<file path="config.mk">
export PLATFORM = asap7
export DESIGN_NAME = board_renderer_flat
export DESIGN_NICKNAME = d
export VERILOG_FILES = /design/src/rtl/board_renderer_pkg.sv /design/src/rtl/board_renderer_if.sv /design/src/rtl/board_palette.sv /design/src/rtl/board_renderer.sv /design/src/flat_wrapper.sv
export SDC_FILE = /design/constraint.sdc
export NUM_CORES = 1
export LEC_CHECK = 0
export BUFFER_PORTS_ARGS = -buffer_cell BUFx4_ASAP7_75t_R
export CELL_PAD_IN_SITES_DETAIL_PLACEMENT = 0
export CELL_PAD_IN_SITES_GLOBAL_PLACEMENT = 2
export CORE_AREA = 1.2 1.2 16.8 17
export CORNER = TC
export CTS_BUF_LIST = BUFx16f_ASAP7_75t_R
export CTS_CLUSTER_DIAMETER = 40
export CTS_CLUSTER_SIZE = 20
export DETAILED_ROUTE_END_ITERATION = 10
export DIE_AREA = 0 0 18 18.2
export HOLD_SLACK_MARGIN = 2.0
export PLACE_DENSITY = 0.89
export SLEW_MARGIN = 25
export SYNTH_ARGS = -nofsm -noshare
export SYNTH_HDL_FRONTEND = slang
export SYNTH_HIERARCHICAL = 1
export SYNTH_MINIMUM_KEEP_SIZE = 0
export SYNTH_SLANG_ARGS = --single-unit
export TNS_END_PERCENT = 1
</file>
<file path="constraint.sdc">
# times in ps, capacitances in fF
create_clock -name vga_clk -period 1330 [get_ports vga_clk]
set_clock_uncertainty 20 [all_clocks]
set_input_delay 199.5 -clock vga_clk [delete_from_list [all_inputs] [get_ports vga_clk]]
set_output_delay 199.5 -clock vga_clk [all_outputs]
set_load 1 [all_outputs]
</file>
<file path="src/rtl/board_renderer_pkg.sv">
// rtl/board_renderer_pkg.sv - shared types, latency and overlay colours for the board renderer
// Contents: LAT (DrawX/DrawY to pixel latency), rgb12 colour struct, sq_t square index,
//           CURSOR_RGB / SEL_RGB overlay colours, sel_blend() half-sum tint helper.
package board_render_pkg;

  localparam int LAT = 3;

  typedef logic [2:0] sq_t;

  typedef struct packed {
    logic [3:0] r;
    logic [3:0] g;
    logic [3:0] b;
  } rgb12;

  localparam rgb12 CURSOR_RGB = 12'h0FF;
  localparam rgb12 SEL_RGB    = 12'h111;

  // (a+b)>>1 with a 5-bit intermediate so the sum never wraps.
  function automatic logic [3:0] half_sum(input logic [3:0] a, input logic [3:0] b);
    logic [4:0] s;
    s = {1'b0, a} + {1'b0, b};
    return s[4:1];
  endfunction

  function automatic rgb12 sel_blend(input rgb12 base);
    rgb12 o;
    o.r = half_sum(base.r, SEL_RGB.r);
    o.g = half_sum(base.g, SEL_RGB.g);
    o.b = half_sum(base.b, SEL_RGB.b);
    return o;
  endfunction

endpackage

</file>
<file path="src/rtl/board_renderer_if.sv">
// rtl/board_renderer_if.sv - texture ROM port between the renderer and an external synchronous ROM
// Signals: rom_addr (ROM_AW, renderer -> ROM), rom_q (4-bit palette index, ROM -> renderer,
//          valid one clock after rom_addr). master = renderer side, slave = ROM side.
interface board_renderer_if #(
  parameter int ROM_AW = 16
);
  logic [ROM_AW-1:0] rom_addr;
  logic [3:0]        rom_q;

  modport master (output rom_addr, input rom_q);
  modport slave  (input rom_addr, output rom_q);
endinterface

</file>
<file path="src/rtl/board_palette.sv">
// rtl/board_palette.sv - combinational 16-entry palette lookup for board texels
// Ports: idx (4-bit palette index in), rgb (rgb12 colour out).
module board_palette
  import board_render_pkg::*;
(
  input  logic [3:0] idx,
  output rgb12       rgb
);

  always_comb begin
    rgb = 12'h000;
    case (idx)
      4'd0:  rgb = 12'h000;
      4'd1:  rgb = 12'hFFF;
      4'd2:  rgb = 12'hEDB;  // light square
      4'd3:  rgb = 12'h853;  // dark square
      4'd4:  rgb = 12'h420;
      4'd5:  rgb = 12'hF08;
      4'd6:  rgb = 12'h0F0;
      4'd7:  rgb = 12'h00F;
      4'd8:  rgb = 12'hF00;
      4'd9:  rgb = 12'hFF0;
      4'd10: rgb = 12'hA5A;
      4'd11: rgb = 12'hF0F;
      4'd12: rgb = 12'h888;
      4'd13: rgb = 12'h444;
      4'd14: rgb = 12'hCCC;
      4'd15: rgb = 12'h222;
      default: rgb = 12'h000;
    endcase
  end

endmodule

</file>
<file path="src/rtl/board_renderer.sv">
// rtl/board_renderer.sv - pipelined scaled board-texture renderer with cursor and selection overlays
// Ports: vga_clk/Reset (sync active-high); DrawX/DrawY scan position; cursor_col/row,
//        sel_valid/sel_col/sel_row overlay controls; rom (texture ROM port, master);
//        red/green/blue, boardon, sq_col/sq_row pixel outputs, LAT cycles after DrawX/DrawY.
module board_renderer
  import board_render_pkg::*;
#(
  parameter int BOARD_X0     = 80,
  parameter int BOARD_Y0     = 0,
  parameter int TEX_W        = 240,
  parameter int TEX_H        = 240,
  parameter int SCALE        = 2,
  parameter int N_SQ         = 8,
  parameter int OUTLINE      = 2,
  parameter int BLINK_FRAMES = 30,
  parameter int ROM_AW       = $clog2(TEX_W*TEX_H)
) (
  input  logic             vga_clk,
  input  logic             Reset,
  input  logic [9:0]       DrawX,
  input  logic [9:0]       DrawY,
  input  sq_t              cursor_col,
  input  sq_t              cursor_row,
  input  logic             sel_valid,
  input  sq_t              sel_col,
  input  sq_t              sel_row,
  board_renderer_if.master rom,
  output logic [3:0]       red,
  output logic [3:0]       green,
  output logic [3:0]       blue,
  output logic             boardon,
  output sq_t              sq_col,
  output sq_t              sq_row
);

  localparam int BOARD_W  = TEX_W * SCALE;
  localparam int BOARD_H  = TEX_H * SCALE;
  localparam int SQ_PIX   = BOARD_W / N_SQ;
  localparam int SQ_PIX_Y = BOARD_H / N_SQ;
  localparam int FCW      = (BLINK_FRAMES > 1) ? $clog2(BLINK_FRAMES) : 1;

  localparam logic [10:0]    X_BEG    = 11'(BOARD_X0);
  localparam logic [10:0]    Y_BEG    = 11'(BOARD_Y0);
  localparam logic [10:0]    W_LEN    = 11'(BOARD_W);
  localparam logic [10:0]    H_LEN    = 11'(BOARD_H);
  localparam logic [2:0]     SUB_LAST = 3'(SCALE - 1);
  localparam logic [9:0]     PXX_LAST = 10'(SQ_PIX - 1);
  localparam logic [9:0]     PXY_LAST = 10'(SQ_PIX_Y - 1);
  localparam logic [9:0]     OUT_LO   = 10'(OUTLINE);
  localparam logic [9:0]     OUT_HI_X = 10'(SQ_PIX - OUTLINE);
  localparam logic [9:0]     OUT_HI_Y = 10'(SQ_PIX_Y - OUTLINE);
  localparam logic [FCW-1:0] FC_LAST  = FCW'(BLINK_FRAMES - 1);
  localparam logic [ROM_AW-1:0] ROW_STEP = ROM_AW'(TEX_W);

  // Range test as a single unsigned compare: positions left of / above the
  // board wrap to large 11-bit values and fall outside the length.
  logic [10:0] rel_x, rel_y;
  logic        in_x, in_y;
  assign rel_x = {1'b0, DrawX} - X_BEG;
  assign rel_y = {1'b0, DrawY} - Y_BEG;
  assign in_x  = rel_x < W_LEN;
  assign in_y  = rel_y < H_LEN;

  // Stage 1 state: scan counters (they double as stage-1 sideband).
  logic [2:0]        sub_x, sub_x_n, sub_y, sub_y_n;
  logic [9:0]        tex_x, tex_x_n, tex_y, tex_y_n;
  logic [9:0]        px_sq_x, px_sq_x_n, px_sq_y, px_sq_y_n;
  sq_t               col, col_n, row, row_n;
  logic [ROM_AW-1:0] row_base, row_base_n, addr_n;
  logic              rows_valid, rows_valid_n;
  logic [FCW-1:0]    frame_cnt, frame_cnt_n;
  logic              blink_on, blink_on_n;
  logic              hit_s1;

  always_comb begin
    sub_x_n   = sub_x;
    tex_x_n   = tex_x;
    px_sq_x_n = px_sq_x;
    col_n     = col;
    if (DrawX == 10'(BOARD_X0)) begin
      sub_x_n   = '0;
      tex_x_n   = '0;
      px_sq_x_n = '0;
      col_n     = '0;
    end else if (in_x) begin
      if (sub_x == SUB_LAST) begin
        sub_x_n = '0;
        tex_x_n = tex_x + 10'd1;
      end else begin
        sub_x_n = sub_x + 3'd1;
      end
      if (px_sq_x == PXX_LAST) begin
        px_sq_x_n = '0;
        col_n     = col + 3'd1;
      end else begin
        px_sq_x_n = px_sq_x + 10'd1;
      end
    end
  end

  // Row counters only move at the start of a line; outside the board rows
  // they freeze until the next BOARD_Y0 reload.
  always_comb begin
    sub_y_n      = sub_y;
    tex_y_n      = tex_y;
    row_base_n   = row_base;
    px_sq_y_n    = px_sq_y;
    row_n        = row;
    rows_valid_n = rows_valid;
    if (DrawX == 10'd0) begin
      if (DrawY == 10'(BOARD_Y0)) begin
        sub_y_n      = '0;
        tex_y_n      = '0;
        row_base_n   = '0;
        px_sq_y_n    = '0;
        row_n        = '0;
        rows_valid_n = 1'b1;
      end else if (in_y && ({1'b0, DrawY} > Y_BEG)) begin
        if (sub_y == SUB_LAST) begin
          sub_y_n    = '0;
          tex_y_n    = tex_y + 10'd1;
          row_base_n = row_base + ROW_STEP;
        end else begin
          sub_y_n = sub_y + 3'd1;
        end
        if (px_sq_y == PXY_LAST) begin
          px_sq_y_n = '0;
          row_n     = row + 3'd1;
        end else begin
          px_sq_y_n = px_sq_y + 10'd1;
        end
      end
    end
  end

  always_comb begin
    frame_cnt_n = frame_cnt;
    blink_on_n  = blink_on;
    if (DrawX == 10'd0 && DrawY == 10'd0) begin
      if (frame_cnt == FC_LAST) begin
        frame_cnt_n = '0;
        blink_on_n  = ~blink_on;
      end else begin
        frame_cnt_n = frame_cnt + 1'b1;
      end
    end
  end

  assign addr_n = (in_x && in_y) ? (row_base_n + ROM_AW'(tex_x_n)) : '0;

  always_ff @(posedge vga_clk) begin
    if (Reset) begin
      sub_x        <= '0;
      tex_x        <= '0;
      px_sq_x      <= '0;
      col          <= '0;
      sub_y        <= '0;
      tex_y        <= '0;
      row_base     <= '0;
      px_sq_y      <= '0;
      row          <= '0;
      rows_valid   <= 1'b0;
      frame_cnt    <= '0;
      blink_on     <= 1'b1;
      hit_s1       <= 1'b0;
      rom.rom_addr <= '0;
    end else begin
      sub_x        <= sub_x_n;
      tex_x        <= tex_x_n;
      px_sq_x      <= px_sq_x_n;
      col          <= col_n;
      sub_y        <= sub_y_n;
      tex_y        <= tex_y_n;
      row_base     <= row_base_n;
      px_sq_y      <= px_sq_y_n;
      row          <= row_n;
      rows_valid   <= rows_valid_n;
      frame_cnt    <= frame_cnt_n;
      blink_on     <= blink_on_n;
      hit_s1       <= in_x && in_y && rows_valid_n;
      rom.rom_addr <= addr_n;
    end
  end

  // Stage 2: sideband delayed one clock to line up with rom_q.
  logic       hit_s2, blink_s2;
  sq_t        col_s2, row_s2;
  logic [9:0] pxx_s2, pxy_s2;

  always_ff @(posedge vga_clk) begin
    if (Reset) begin
      hit_s2   <= 1'b0;
      blink_s2 <= 1'b1;
      col_s2   <= '0;
      row_s2   <= '0;
      pxx_s2   <= '0;
      pxy_s2   <= '0;
    end else begin
      hit_s2   <= hit_s1;
      blink_s2 <= blink_on;
      col_s2   <= col;
      row_s2   <= row;
      pxx_s2   <= px_sq_x;
      pxy_s2   <= px_sq_y;
    end
  end

  rgb12 base_rgb, pix_n;
  logic on_edge;

  board_palette u_palette (
    .idx (rom.rom_q),
    .rgb (base_rgb)
  );

  assign on_edge = (pxx_s2 < OUT_LO) || (pxx_s2 >= OUT_HI_X) ||
                   (pxy_s2 < OUT_LO) || (pxy_s2 >= OUT_HI_Y);

  // Cursor outline wins over the selection tint.
  always_comb begin
    pix_n = base_rgb;
    if (blink_s2 && on_edge && col_s2 == cursor_col && row_s2 == cursor_row) begin
      pix_n = CURSOR_RGB;
    end else if (sel_valid && col_s2 == sel_col && row_s2 == sel_row) begin
      pix_n = sel_blend(base_rgb);
    end
    if (!hit_s2) begin
      pix_n = 12'h000;
    end
  end

  // Stage 3: output registers.
  always_ff @(posedge vga_clk) begin
    if (Reset) begin
      red     <= '0;
      green   <= '0;
      blue    <= '0;
      boardon <= 1'b0;
      sq_col  <= '0;
      sq_row  <= '0;
    end else begin
      red     <= pix_n.r;
      green   <= pix_n.g;
      blue    <= pix_n.b;
      boardon <= hit_s2;
      sq_col  <= hit_s2 ? col_s2 : '0;
      sq_row  <= hit_s2 ? row_s2 : '0;
    end
  end

endmodule

</file>
<file path="src/flat_wrapper.sv">
// flat-port wrapper written by rule: the top's interface ports become plain ports
module board_renderer_flat import board_render_pkg::*;
#(
  parameter int BOARD_X0     = 80,
  parameter int BOARD_Y0     = 0,
  parameter int TEX_W        = 240,
  parameter int TEX_H        = 240,
  parameter int SCALE        = 2,
  parameter int N_SQ         = 8,
  parameter int OUTLINE      = 2,
  parameter int BLINK_FRAMES = 30,
  parameter int ROM_AW       = $clog2(TEX_W*TEX_H)
)
  (vga_clk, Reset, DrawX, DrawY, cursor_col, cursor_row, sel_valid, sel_col, sel_row, red, green, blue, boardon, sq_col, sq_row, rom_rom_addr, rom_rom_q);
  board_renderer_if #(.ROM_AW(ROM_AW)) rom_i ();
  input  logic vga_clk;
  input  logic Reset;
  input  logic [9:0] DrawX;
  input  logic [9:0] DrawY;
  input  sq_t cursor_col;
  input  sq_t cursor_row;
  input  logic sel_valid;
  input  sq_t sel_col;
  input  sq_t sel_row;
  output logic [3:0] red;
  output logic [3:0] green;
  output logic [3:0] blue;
  output logic boardon;
  output sq_t sq_col;
  output sq_t sq_row;
  output wire logic [$bits(rom_i.rom_addr)-1:0] rom_rom_addr;
  input wire logic [$bits(rom_i.rom_q)-1:0] rom_rom_q;
  assign rom_rom_addr = rom_i.rom_addr;
  assign rom_i.rom_q = rom_rom_q;
  board_renderer #(.BOARD_X0(BOARD_X0), .BOARD_Y0(BOARD_Y0), .TEX_W(TEX_W), .TEX_H(TEX_H), .SCALE(SCALE), .N_SQ(N_SQ), .OUTLINE(OUTLINE), .BLINK_FRAMES(BLINK_FRAMES), .ROM_AW(ROM_AW)) u_core (.vga_clk(vga_clk), .Reset(Reset), .DrawX(DrawX), .DrawY(DrawY), .cursor_col(cursor_col), .cursor_row(cursor_row), .sel_valid(sel_valid), .sel_col(sel_col), .sel_row(sel_row), .rom(rom_i), .red(red), .green(green), .blue(blue), .boardon(boardon), .sq_col(sq_col), .sq_row(sq_row));
endmodule
</file>
==> flow_summary.json, run 1 <==
{
  "rows": 57,
  "outcome": "finished, final reports clean",
  "avgSynthCellArea_sq_um": 0.129,
  "numPortBuffers": 73,
  "synth.distinct_cells": 40,
  "grt_max_degree": 40,
  "fin_util_pct": 46.5,
  "finalCritPeriodShare_pct": 55.8,
  "setup_ws_ps": 588,
  "cap_violations": 0,
  "arrival_ps": 770,
  "die_w_um": 18,
  "final_cell_area_sq_um": 111,
  "power_density_mw_per_mm2": 2660,
  "rsz0062_at_grt": "no",
  "peakVddDrop_uv": 1430,
  "drive_above_1_share_pct": 33.7,
  "hold_path_class": "reg -> reg",
  "vias": 5996,
  "synth_warnings": 34,
  "place_area_sq_um": 104,
  "clk_path_buf_depth": 2,
  "leakagePower_uw": 0.110,
  "setup_viol": 0,
  "antenna_left": 0,
  "yosys.area.top_type": "DFFHQNx1",
  "cts-root-buf": "BUFx16f",
  "yosysMostFrequentCell": "DFFHQNx1",
  "clock_latency_ps": 61,
  "grt_pass1_wl_um": 2570,
  "fmax_ghz": 1.35,
  "core-area_sq_um": 239,
  "cp-end-kind": "flop",
  "synthTopCellsByCount": "DFFHQNx1, INVx1, NOR2x1, AND3x1",
  "pre_cts_ws_ps": 534,
  "dp_hpwl_um": 1190,
  "slew_headroom_pct": 32.2,
  "period_minus_slack_ps": 742,
  "die_height_um": 18.2,
  "routed_wl_um": 1590,
  "cts_num_sinks": 127,
  "num_antenna_cells": 0,
  "wl_per_cell_um": 1.71,
  "cts-resized-gates": 0,
  "synth_top_cell_area_share_pct": 39.0,
  "path_max_fanout": 11,
  "syn_inst": 734,
  "dr.pass1.iters": 4,
  "path_class": "in -> reg",
  "area_growth_pct": 17.3,
  "clk_pin_slew_worst_paths_ps": 11,
  "postCtsSetupBuffers": 0,
  "die_area_sq_um": 328,
  "fin_setup_tns_ps": 0,
  "fillCellCount": 1151,
  "stdcell_count": 930,
  "cts_tree": "done",
  "drtIter0Drc": 76,
  "placedCellCount": 898,
  "grt_overflow": 0,
  "nNetsFinal": 844,
  "ctsHoldBuffers": 0,
  "gp_congestion": 0.530,
  "wl_m2_um": 689,
  "synth_seq_cells": 127,
  "synthesis.area_sq_um": 94.9,
  "grt.total_usage_pct": 6.04,
  "wl_m3_um": 749,
  "synth.area.top_cells": "DFFHQNx1, NOR2x1, AND3x1, XNOR2x2, XOR2x2",
  "required_ps": 1359,
  "start_util_pct": 39.7,
  "async_reset_ff_share_pct": 0,
  "wl_m4_um": 108,
  "startpoint_type": "primary input",
  "ios": 74,
  "synthFlopType": "DFFHQNx1",
  "worst_pin_slew_ps": 217,
  "htreeDepth": 4,
  "hold_viol": 0,
  "synth_fp_nets": 775,
  "cts_buffers": 17,
  "slew_violations": 0,
  "drc": 0,
  "grt_pass1_vias": 5600,
  "via_per_inst": 6.45,
  "yosysSeqAreaShare_pct": 39.0
}
logic make-up (layout without fill, tap and decap cells):
group           Yosys count  count (layout)  synth area share, %
buf+inv                 109             191                 6.15
simple gates            307             307                 29.7
xor+xnor                 49              49                 8.31
compound gates          135             135                 15.7
fa+ha+maj                 7               7                 1.12
flops                   127             127                 39.0
path summary, 6_finish.rpt:
path | start | endpoint | slack, ps | cells after the start
worst max-delay path | DrawX[7] | u_core/rom.rom_addr[13]$_SDFF_PP0_ | 588 | 19
worst min-delay path | u_core/hit_s1$_SDFF_PP0_ | u_core/hit_s2$_SDFF_PP0_ | 29 | 1
worst max register to register | u_core/sub_x[0]$_SDFFE_PP0N_ | u_core/rom.rom_addr[13]$_SDFF_PP0_ | 723 | 17
worst min register to register | u_core/hit_s1$_SDFF_PP0_ | u_core/hit_s2$_SDFF_PP0_ | 29 | 1
worst max-delay path, stage by stage:
cell      delay (ps)
BUFx4             26
OA21x2            26
OR2x2             25
OR3x1             55
OR4x1             47
XOR2x2            36
AND2x2            22
FAx1              26
INVx1             21
FAx1              20
INVx1             21
AO32x1            33
AO221x1           41
AND4x1            34
AOI211x1          14
MAJx2             38
OA21x2            27
OA211x2           31
OA21x2            25
placed cells by master (no fill, tap or decap), types with 3 or more instances in the layout:
cell type and n:
DFFHQNx1 127, AO21x1 37, BUFx4 73, AND4x1 12, AND5x1 5, NOR3x1 6
INVx6 5, AOI21x1 21, AO22x1 4, BUFx16f 19, OR5x1 3, OR4x1 24
XNOR2x2 24, AOI211x1 5, NAND2x1 37, INVx5 3, XOR2x2 23, OR2x2 25
OR3x1 40, AO21x2 3, NOR2x1 57, OA21x2 36, OA211x2 7, INVx1 85
OAI21x1 14, MAJx2 5, AND3x1 56, AND2x2 40
where the power goes:
part	total [uW]	leakage [uW]	internal [uW]	switching, uW
Combinational	17.9	0.0706	9.04	8.74
Clock	163	0.0112	103	59.9
Sequential	115	0.0278	115	0.384
Total	296	0.110	227	69.0
metal layers:
| metal | vias up | share of wire [%] | global-route usage [%] |
|---|---|---|---|
| M5 | 0 | 2.8 | 2.12 |
| M2 | 3141 | 43 | 13.5 |
| M3 | 205 | 47 | 11.5 |
| M7 | - | 0 | 0 |
| M4 | 48 | 6.8 | 2.42 |
| M6 | 0 | 0 | 0 |
| M1 | 2602 | - | - |
sequential cells by signal, summed over array words and instances (netlist names), 4 cells and up:
register,cells
u_core/pxx_s2,9
u_core/rom.rom_addr,16
u_core/blue,4
u_core/row_base,16
u_core/px_sq_y,10
u_core/red,4
u_core/pxy_s2,9
u_core/tex_x,10
u_core/frame_cnt,5
u_core/green,4
u_core/px_sq_x,10
layout make-up:
class                      count  area [sq um]  area share (%)
sequential                   127          37.0            33.3
inverter                      85          3.83            3.45
clock inverter                13          1.44            1.30
clock buffer                  19          6.09            5.48
multi-input combinational    498          52.0            46.8
timing repair buffer          74          7.54            6.77
tap                          114          3.32            2.99
metrics by stage:
stage / hold WS (ps) / power [uW]
2_1_floorplan: 28.9 / 132
5_1_grt: 30.1 / 302
4_1_cts: 29.3 / 298
3_5_place_dp: 29.3 / 136
6_report: 29.3 / 296
3_3_place_gp: 29.2 / 136
Note: power is estimated with default switching activity, not from simulation.
==> inputs of run 2 (changes only) <==
--- a/config.mk
+++ b/config.mk
@@ -8,15 +8,15 @@
 export BUFFER_PORTS_ARGS = -buffer_cell BUFx4_ASAP7_75t_R
 export CELL_PAD_IN_SITES_DETAIL_PLACEMENT = 0
 export CELL_PAD_IN_SITES_GLOBAL_PLACEMENT = 2
-export CORE_AREA = 1.2 1.2 16.8 17
+export CORE_AREA = 1.2 1.2 16.9 17.1
 export CORNER = TC
 export CTS_BUF_LIST = BUFx16f_ASAP7_75t_R
 export CTS_CLUSTER_DIAMETER = 40
 export CTS_CLUSTER_SIZE = 20
 export DETAILED_ROUTE_END_ITERATION = 10
-export DIE_AREA = 0 0 18 18.2
+export DIE_AREA = 0 0 18.1 18.3
 export HOLD_SLACK_MARGIN = 2.0
-export PLACE_DENSITY = 0.89
+export PLACE_DENSITY = 0.88
 export SLEW_MARGIN = 25
 export SYNTH_ARGS = -nofsm -noshare
 export SYNTH_HDL_FRONTEND = slang
==> constraint.sdc (replaced) <==
# times in ps, capacitances in fF
create_clock -name vga_clk -period 760 [get_ports vga_clk]
set_clock_uncertainty 20 [all_clocks]
set_input_delay 114 -clock vga_clk [delete_from_list [all_inputs] [get_ports vga_clk]]
set_output_delay 114 -clock vga_clk [all_outputs]
set_load 1 [all_outputs]
==> flow_summary.json, run 2 (same netlist as run 1, synthesis figures left out) <==
{
  "outcome": "finished, final reports clean",
  "cpMostUsedCell": "INVx1",
  "gp_congestion": 0.565,
  "cp_slowest_cell": "OR4x1",
  "ctsHoldBuffers": 0,
  "antenna_left": 0,
  "min_from": "u_core/hit_s1$_SDFF_PP0_",
  "fillCellCount": 1213,
  "holdPathEnd": "u_core/hit_s2$_SDFF_PP0_",
  "slew_violations": 0,
  "rr_endpoint": "u_core/rom.rom_addr[13]$_SDFF_PP0_",
  "cts_num_sinks": 127,
  "path_max_fanout": 8,
  "r2r_setup_slack_ps": 165,
  "p_seq_share_pct": 38.6,
  "switchingPower_uw": 130,
  "fin_hold_ws_ps": 31.2,
  "die_height_um": 18.3,
  "slew_headroom_pct": 63.4,
  "vias": 6118,
  "nNetsFinal": 848,
  "num_antenna_cells": 0,
  "layout_commonest_cell": "DFFHQNx1",
  "cts-resized-gates": 0,
  "setup_viol": 0,
  "routed_wl_um": 1600,
  "cts-root-buf": "BUFx16f",
  "cap_violations": 0,
  "max_stage_delay_ps": 40,
  "grt_pass1_wl_um": 2670,
  "clk_pin_slew_worst_paths_ps": 12,
  "postCtsSetupBuffers": 0,
  "final_cell_area_sq_um": 113,
  "wl_per_cell_um": 1.71,
  "power.share.clock_pct": 55.4,
  "p_int_uw": 392,
  "htreeDepth": 4,
  "fin_setup_tns_ps": 0,
  "rows": 58,
  "final_cell_mix": "DFFHQNx1, INVx1, BUFx4",
  "swShare_pct": 24.9,
  "grt_overflow": 0,
  "finalCritPeriodShare_pct": 84.8,
  "power_density_mw_per_mm2": 4620,
  "required_ps": 788,
  "core-area_sq_um": 244,
  "grt_pass1_vias": 5778,
  "r2r_cells": 19,
  "rsz0062_at_grt": "no",
  "clock_latency_ps": 64,
  "hold_viol": 0,
  "period_minus_slack_ps": 645,
  "place_area_sq_um": 104,
  "cts_buffers": 17,
  "area_growth_pct": 18.9,
  "drive_above_1_share_pct": 34.3,
  "die_w_um": 18.1,
  "die_area_sq_um": 331,
  "drc": 0,
  "ios": 74,
  "path_cells": "BUFx4 > OR4x1 > AOI21x1 > NOR3x1 > AND3x1 > XNOR2x2 > NAND2x1 > OR2x2 > INVx1 > FAx1 > INVx1 > FAx1 > INVx1 > AO32x1 > AO221x1 > AND4x1 > AOI211x1 > MAJx2 > OA21x2 > OA211x2 > OA21x2",
  "arrival_ps": 673,
  "via_per_inst": 6.54,
  "clk_path_buf_depth": 2,
  "p_comb_share_pct": 6.0,
  "hold_path_class": "reg -> reg",
  "holdPathStages": 1,
  "grt.total_usage_pct": 6.09,
  "leakagePower_uw": 0.110,
  "grt_max_degree": 40,
  "dr.pass1.iters": 4,
  "worst_pin_slew_ps": 117,
  "cp-end-kind": "flop",
  "r2r_start": "u_core/sub_x[0]$_SDFFE_PP0N_",
  "numPortBuffers": 73,
  "path_class": "in -> reg",
  "start_util_pct": 38.8,
  "startpoint_type": "primary input",
  "fmax_ghz": 1.55,
  "peakVddDrop_uv": 2290,
  "drtIter0Drc": 127,
  "cts_tree": "done",
  "top_regs": "u_core/rom.rom_addr: 16 flops, u_core/row_base: 16 flops",
  "dp_hpwl_um": 1220
}
## run 2: cell count changes in the layout (fill, tap and decap cells not counted)
cell	before	now
INVx1	85	83
CKINVDCx6p67	0	3
INVx2	1	2
BUFx16f	19	18
BUFx3	1	5
INVx8	1	4
INVx6	5	2
CKINVDCx5p33	1	3
INVx5	3	1
INVx3	2	1
## run 2: power by group through the flow
| stage | registers (uW) | clock network [uW] | logic (uW) |
|---|---|---|---|
| 6_report | 201 | 289 | 31.4 |
| 5_1_grt | 201 | 300 | 33.1 |
| 4_1_cts | 201 | 293 | 31.6 |
| 3_5_place_dp | 207 | 0 | 31.6 |
| 3_3_place_gp | 207 | 0 | 31.6 |
| 2_1_floorplan | 207 | 0 | 24.1 |
## run 2: how the worst max path moves through the flow
stage,from,to,depth (start not counted),slack (ps)
2_1_floorplan,DrawX[7],u_core/rom.rom_addr[13]$_SDFF_PP0_,19,98
3_3_place_gp,DrawX[7],u_core/rom.rom_addr[13]$_SDFF_PP0_,21,62
3_5_place_dp,DrawX[7],u_core/rom.rom_addr[13]$_SDFF_PP0_,21,58
4_1_cts,DrawX[7],u_core/rom.rom_addr[13]$_SDFF_PP0_,21,119
5_1_grt,DrawX[7],u_core/rom.rom_addr[13]$_SDFF_PP0_,21,88
6_report,DrawX[7],u_core/rom.rom_addr[13]$_SDFF_PP0_,21,115
## run 2: critical path: cells and delay by family
family / cells / cell delay, ps
AO/OA/AOI/OAI: 7 / 190
XOR/XNOR: 1 / 31
AND/OR/NAND/NOR: 6 / 174
adder cells (fa/ha/maj): 3 / 84
buffers and inverters: 4 / 78
## run 2: per-layer routing
metal	wire, um	up-vias	track usage [%]
M1	-	2611	-
M2	696	3262	13.8
M3	758	197	11.7
M4	105	48	2.51
M5	42	0	1.88
M6	0	0	0
M7	0	-	0
## run 2: cell type report
class                   count  area [sq um]  area share, %
clock buffers              18          5.77           5.12
clock inverters            14          2.92           2.58
inverters                  85          3.83           3.40
multi-input cells         498          52.0           46.1
flip-flops and latches    127          37.0           32.8
well taps                 116          3.38           3.00
repair buffers             78          7.89           6.99
## run 2: per-stage QoR
step                      utilization [%]  cells  total power (uW)  worst slack, ps
after global routing                 46.2    936               534             88.3
after global placement               42.6    904               238             62.5
after detailed placement             42.6    904               238             58.1
final                                46.2    936               522              115
after floorplan                         -    734               231             98.0
after CTS                            46.2    936               526              119
==> inputs of run 3 (changes only) <==
--- a/config.mk
+++ b/config.mk
@@ -5,16 +5,17 @@
 export SDC_FILE = /design/constraint.sdc
 export NUM_CORES = 1
 export LEC_CHECK = 0
+export ABC_AREA = 1
 export BUFFER_PORTS_ARGS = -buffer_cell BUFx4_ASAP7_75t_R
 export CELL_PAD_IN_SITES_DETAIL_PLACEMENT = 0
 export CELL_PAD_IN_SITES_GLOBAL_PLACEMENT = 2
-export CORE_AREA = 1.2 1.2 16.9 17.1
+export CORE_AREA = 1.2 1.2 18.2 18.4
 export CORNER = TC
 export CTS_BUF_LIST = BUFx16f_ASAP7_75t_R
 export CTS_CLUSTER_DIAMETER = 40
 export CTS_CLUSTER_SIZE = 20
 export DETAILED_ROUTE_END_ITERATION = 10
-export DIE_AREA = 0 0 18.1 18.3
+export DIE_AREA = 0 0 19.4 19.6
 export HOLD_SLACK_MARGIN = 2.0
 export PLACE_DENSITY = 0.88
 export SLEW_MARGIN = 25
==> constraint.sdc (replaced) <==
# times in ps, capacitances in fF
create_clock -name vga_clk -period 650 [get_ports vga_clk]
set_clock_uncertainty 20 [all_clocks]
set_input_delay 97.5 -clock vga_clk [delete_from_list [all_inputs] [get_ports vga_clk]]
set_output_delay 97.5 -clock vga_clk [all_outputs]
set_load 1 [all_outputs]
==> flow_summary.json, run 3 <==
{
  "ios": 74,
  "leakagePower_uw": 0.120,
  "yosysMostFrequentCell": "NOR2x1",
  "async_reset_ff_share_pct": 0,
  "drtIter0Drc": 110,
  "layout_commonest_cell": "NOR2x1",
  "die_area_sq_um": 380,
  "pre_cts_ws_ps": 81.0,
  "yosys.area_share.adder_pct": 0.370,
  "cp_num_cells": 19,
  "yosys.area.top_type": "DFFHQNx1",
  "rr_endpoint": "u_core/rom.rom_addr[13]$_SDFF_PP0_",
  "vias": 7147,
  "synthTopCellsByCount": "NOR2x1, INVx1, DFFHQNx1, NAND2x1, AOI21x1",
  "nNetsFinal": 1042,
  "fin_util_pct": 44.4,
  "r2r_start": "u_core/sub_x[1]$_SDFFE_PP0N_",
  "setup_ws_ps": 141,
  "grt_pass1_wl_um": 3210,
  "die_height_um": 19.6,
  "area_growth_pct": 16.1,
  "synth_warnings": 34,
  "num_antenna_cells": 0,
  "postCtsSetupBuffers": 0,
  "r2r_cells": 18,
  "grt_max_degree": 43,
  "dr.pass1.iters": 3,
  "synthesis.area_sq_um": 110,
  "outcome": "finished, final reports clean",
  "grt.total_usage_pct": 6.36,
  "slew_violations": 0,
  "rsz0062_at_grt": "no",
  "gp_congestion": 0.542,
  "cp_slowest_cell": "AND3x1",
  "grt_overflow": 0,
  "via_per_inst": 6.27,
  "cp_top_family": "simple AND/OR/NAND/NOR gates",
  "cp-startpoint": "DrawX[9]",
  "routed_wl_um": 1910,
  "antenna_left": 0,
  "crit_end": "u_core/rom.rom_addr[13]$_SDFF_PP0_",
  "clk_path_buf_depth": 2,
  "wl_per_cell_um": 1.68,
  "clk_pin_slew_worst_paths_ps": 12,
  "path_max_fanout": 4,
  "core-area_sq_um": 288,
  "startpoint_type": "primary input",
  "r2r_setup_slack_ps": 141,
  "fin_setup_tns_ps": 0,
  "arrival_ps": 528,
  "period_minus_slack_ps": 509,
  "required_ps": 669,
  "clock_latency_ps": 65,
  "worst_pin_slew_ps": 145,
  "synth_compound_area_share_pct": 18.7,
  "setup_viol": 0,
  "cap_violations": 0,
  "hold_viol": 0,
  "fmax_ghz": 1.96,
  "synth_top_cell_area_share_pct": 33.6,
  "synth-simple-area-share_pct": 35.4,
  "grt_pass1_vias": 6805,
  "cp-end-kind": "flop",
  "synth_fp_nets": 966,
  "path_cells": "BUFx4 > NOR2x1 > NAND2x1 > NOR2x1 > AND2x2 > INVx1 > AND3x1 > AND3x1 > FAx1 > INVx1 > FAx1 > INVx1 > NAND3x1 > AOI21x1 > NAND2x1 > NOR2x1 > NAND2x1 > AO21x1 > AOI21x1",
  "start_util_pct": 38.2,
  "peakVddDrop_uv": 2800,
  "cts_tree": "done",
  "dp_hpwl_um": 1490,
  "finalCritPeriodShare_pct": 78.3,
  "synth.distinct_cells": 46,
  "rows": 63,
  "synth.area.top_cells": "DFFHQNx1, NOR2x1, NAND2x1, AOI21x1, INVx1",
  "final_cell_mix": "NOR2x1, INVx1, DFFHQNx1",
  "cts-root-buf": "BUFx16f",
  "avgSynthCellArea_sq_um": 0.119,
  "ctsHoldBuffers": 0,
  "syn_inst": 925,
  "holdPathStages": 1,
  "drive_above_1_share_pct": 26.2,
  "cts_num_sinks": 127,
  "drc": 0,
  "htreeDepth": 4,
  "synth_comb_area_leader": "simple AND/OR/NAND/NOR gates",
  "power_density_mw_per_mm2": 4750,
  "die_w_um": 19.4,
  "hold_path_class": "reg -> reg",
  "max_stage_delay_ps": 34,
  "cts-resized-gates": 0,
  "top_regs": "u_core/rom.rom_addr: 16 flops, u_core/row_base: 16 flops",
  "synth_seq_cells": 127,
  "slew_headroom_pct": 54.8,
  "synthFlopType": "DFFHQNx1",
  "cts_buffers": 17,
  "synthXorXnorAreaFrac_pct": 3.49,
  "yosysSeqAreaShare_pct": 33.6,
  "path_buf_inv": 4,
  "path_class": "in -> reg",
  "numPortBuffers": 73
}
[run 3: changes by cell type in the layout (fill, tap and decap cells not counted), moves of 32 or more]
| cell | before | now |
|---|---|---|
| NOR2x1 | 57 | 143 |
| NAND2x1 | 37 | 101 |
| INVx1 | 83 | 141 |
| OAI21x1 | 14 | 47 |
| OR3x1 | 40 | 7 |
| AOI21x1 | 21 | 53 |
[run 3: kinds of logic after synthesis]
group,Yosys count
adders and majority gates,2
buffers and inverters,180
DFF,127
and+or+nand+nor,405
xor gates and xnor gates,24
AOI/OAI and AO/OA,187
[run 3: metrics by stage]
stage          hold slack, ps  instance area [sq um]  total power (uW)  instances
2_1_floorplan            28.9                    110               273        925
3_3_place_gp             31.2                    120               283       1108
3_5_place_dp             31.5                    120               284       1108
4_1_cts                  24.9                    128               610       1140
5_1_grt                  26.8                    128               622       1140
6_report                 22.3                    128               607       1140
[run 3: worst reg2reg max path, stage delays in order, from the launching register on]
cell      delay, ps
DFFHQNx1         59
INVx2            20
NOR2x2           17
NAND2x2          34
INVx2            31
AO21x1           29
AND3x1           21
AND3x1           23
FAx1             40
INVx1            23
FAx1             24
INVx1            19
NAND3x1          22
AOI21x1          17
NAND2x1          20
NOR2x1           20
NAND2x1          21
AO21x1           24
AOI21x1          10
[run 3: layout make-up]
type | instances | area (sq um)
Multi-Input combinational cell | 618 | 63.9
Fill cell | 1472 | 160
Clock buffer | 18 | 5.77
Clock inverter | 14 | 2.30
Inverter | 161 | 7.54
Tap cell | 126 | 3.67
Sequential cell | 127 | 37.0
Timing Repair Buffer | 76 | 7.71
[run 3: how the worst min path moves through the flow]
stage	start	endpoint	slack [ps]
2_1_floorplan	u_core/hit_s1$_SDFF_PP0_	u_core/hit_s2$_SDFF_PP0_	29
3_3_place_gp	u_core/rows_valid$_SDFF_PP0_	u_core/rows_valid$_SDFF_PP0_	31
3_5_place_dp	u_core/hit_s1$_SDFF_PP0_	u_core/hit_s2$_SDFF_PP0_	32
4_1_cts	u_core/hit_s1$_SDFF_PP0_	u_core/hit_s2$_SDFF_PP0_	25
5_1_grt	u_core/hit_s1$_SDFF_PP0_	u_core/hit_s2$_SDFF_PP0_	27
6_report	u_core/hit_s1$_SDFF_PP0_	u_core/hit_s2$_SDFF_PP0_	22
[run 3: metal layers]
metal	track usage (%)	wire length, um	up-vias
M5	1.54	47	0
M4	1.92	106	43
M3	12.0	878	237
M6	0	0	0
M7	0	0	-
M1	-	-	3085
M2	15.5	878	3782
[run 3: power by group]
| group | switching (uW) | leakage (uW) | internal [uW] | total [uW] |
|---|---|---|---|---|
| sequential | 0.810 | 0.0278 | 235 | 235 |
| combinational | 24.8 | 0.0816 | 16.8 | 41.7 |
| clock | 128 | 0.0110 | 202 | 330 |
| total | 154 | 0.120 | 453 | 607 |
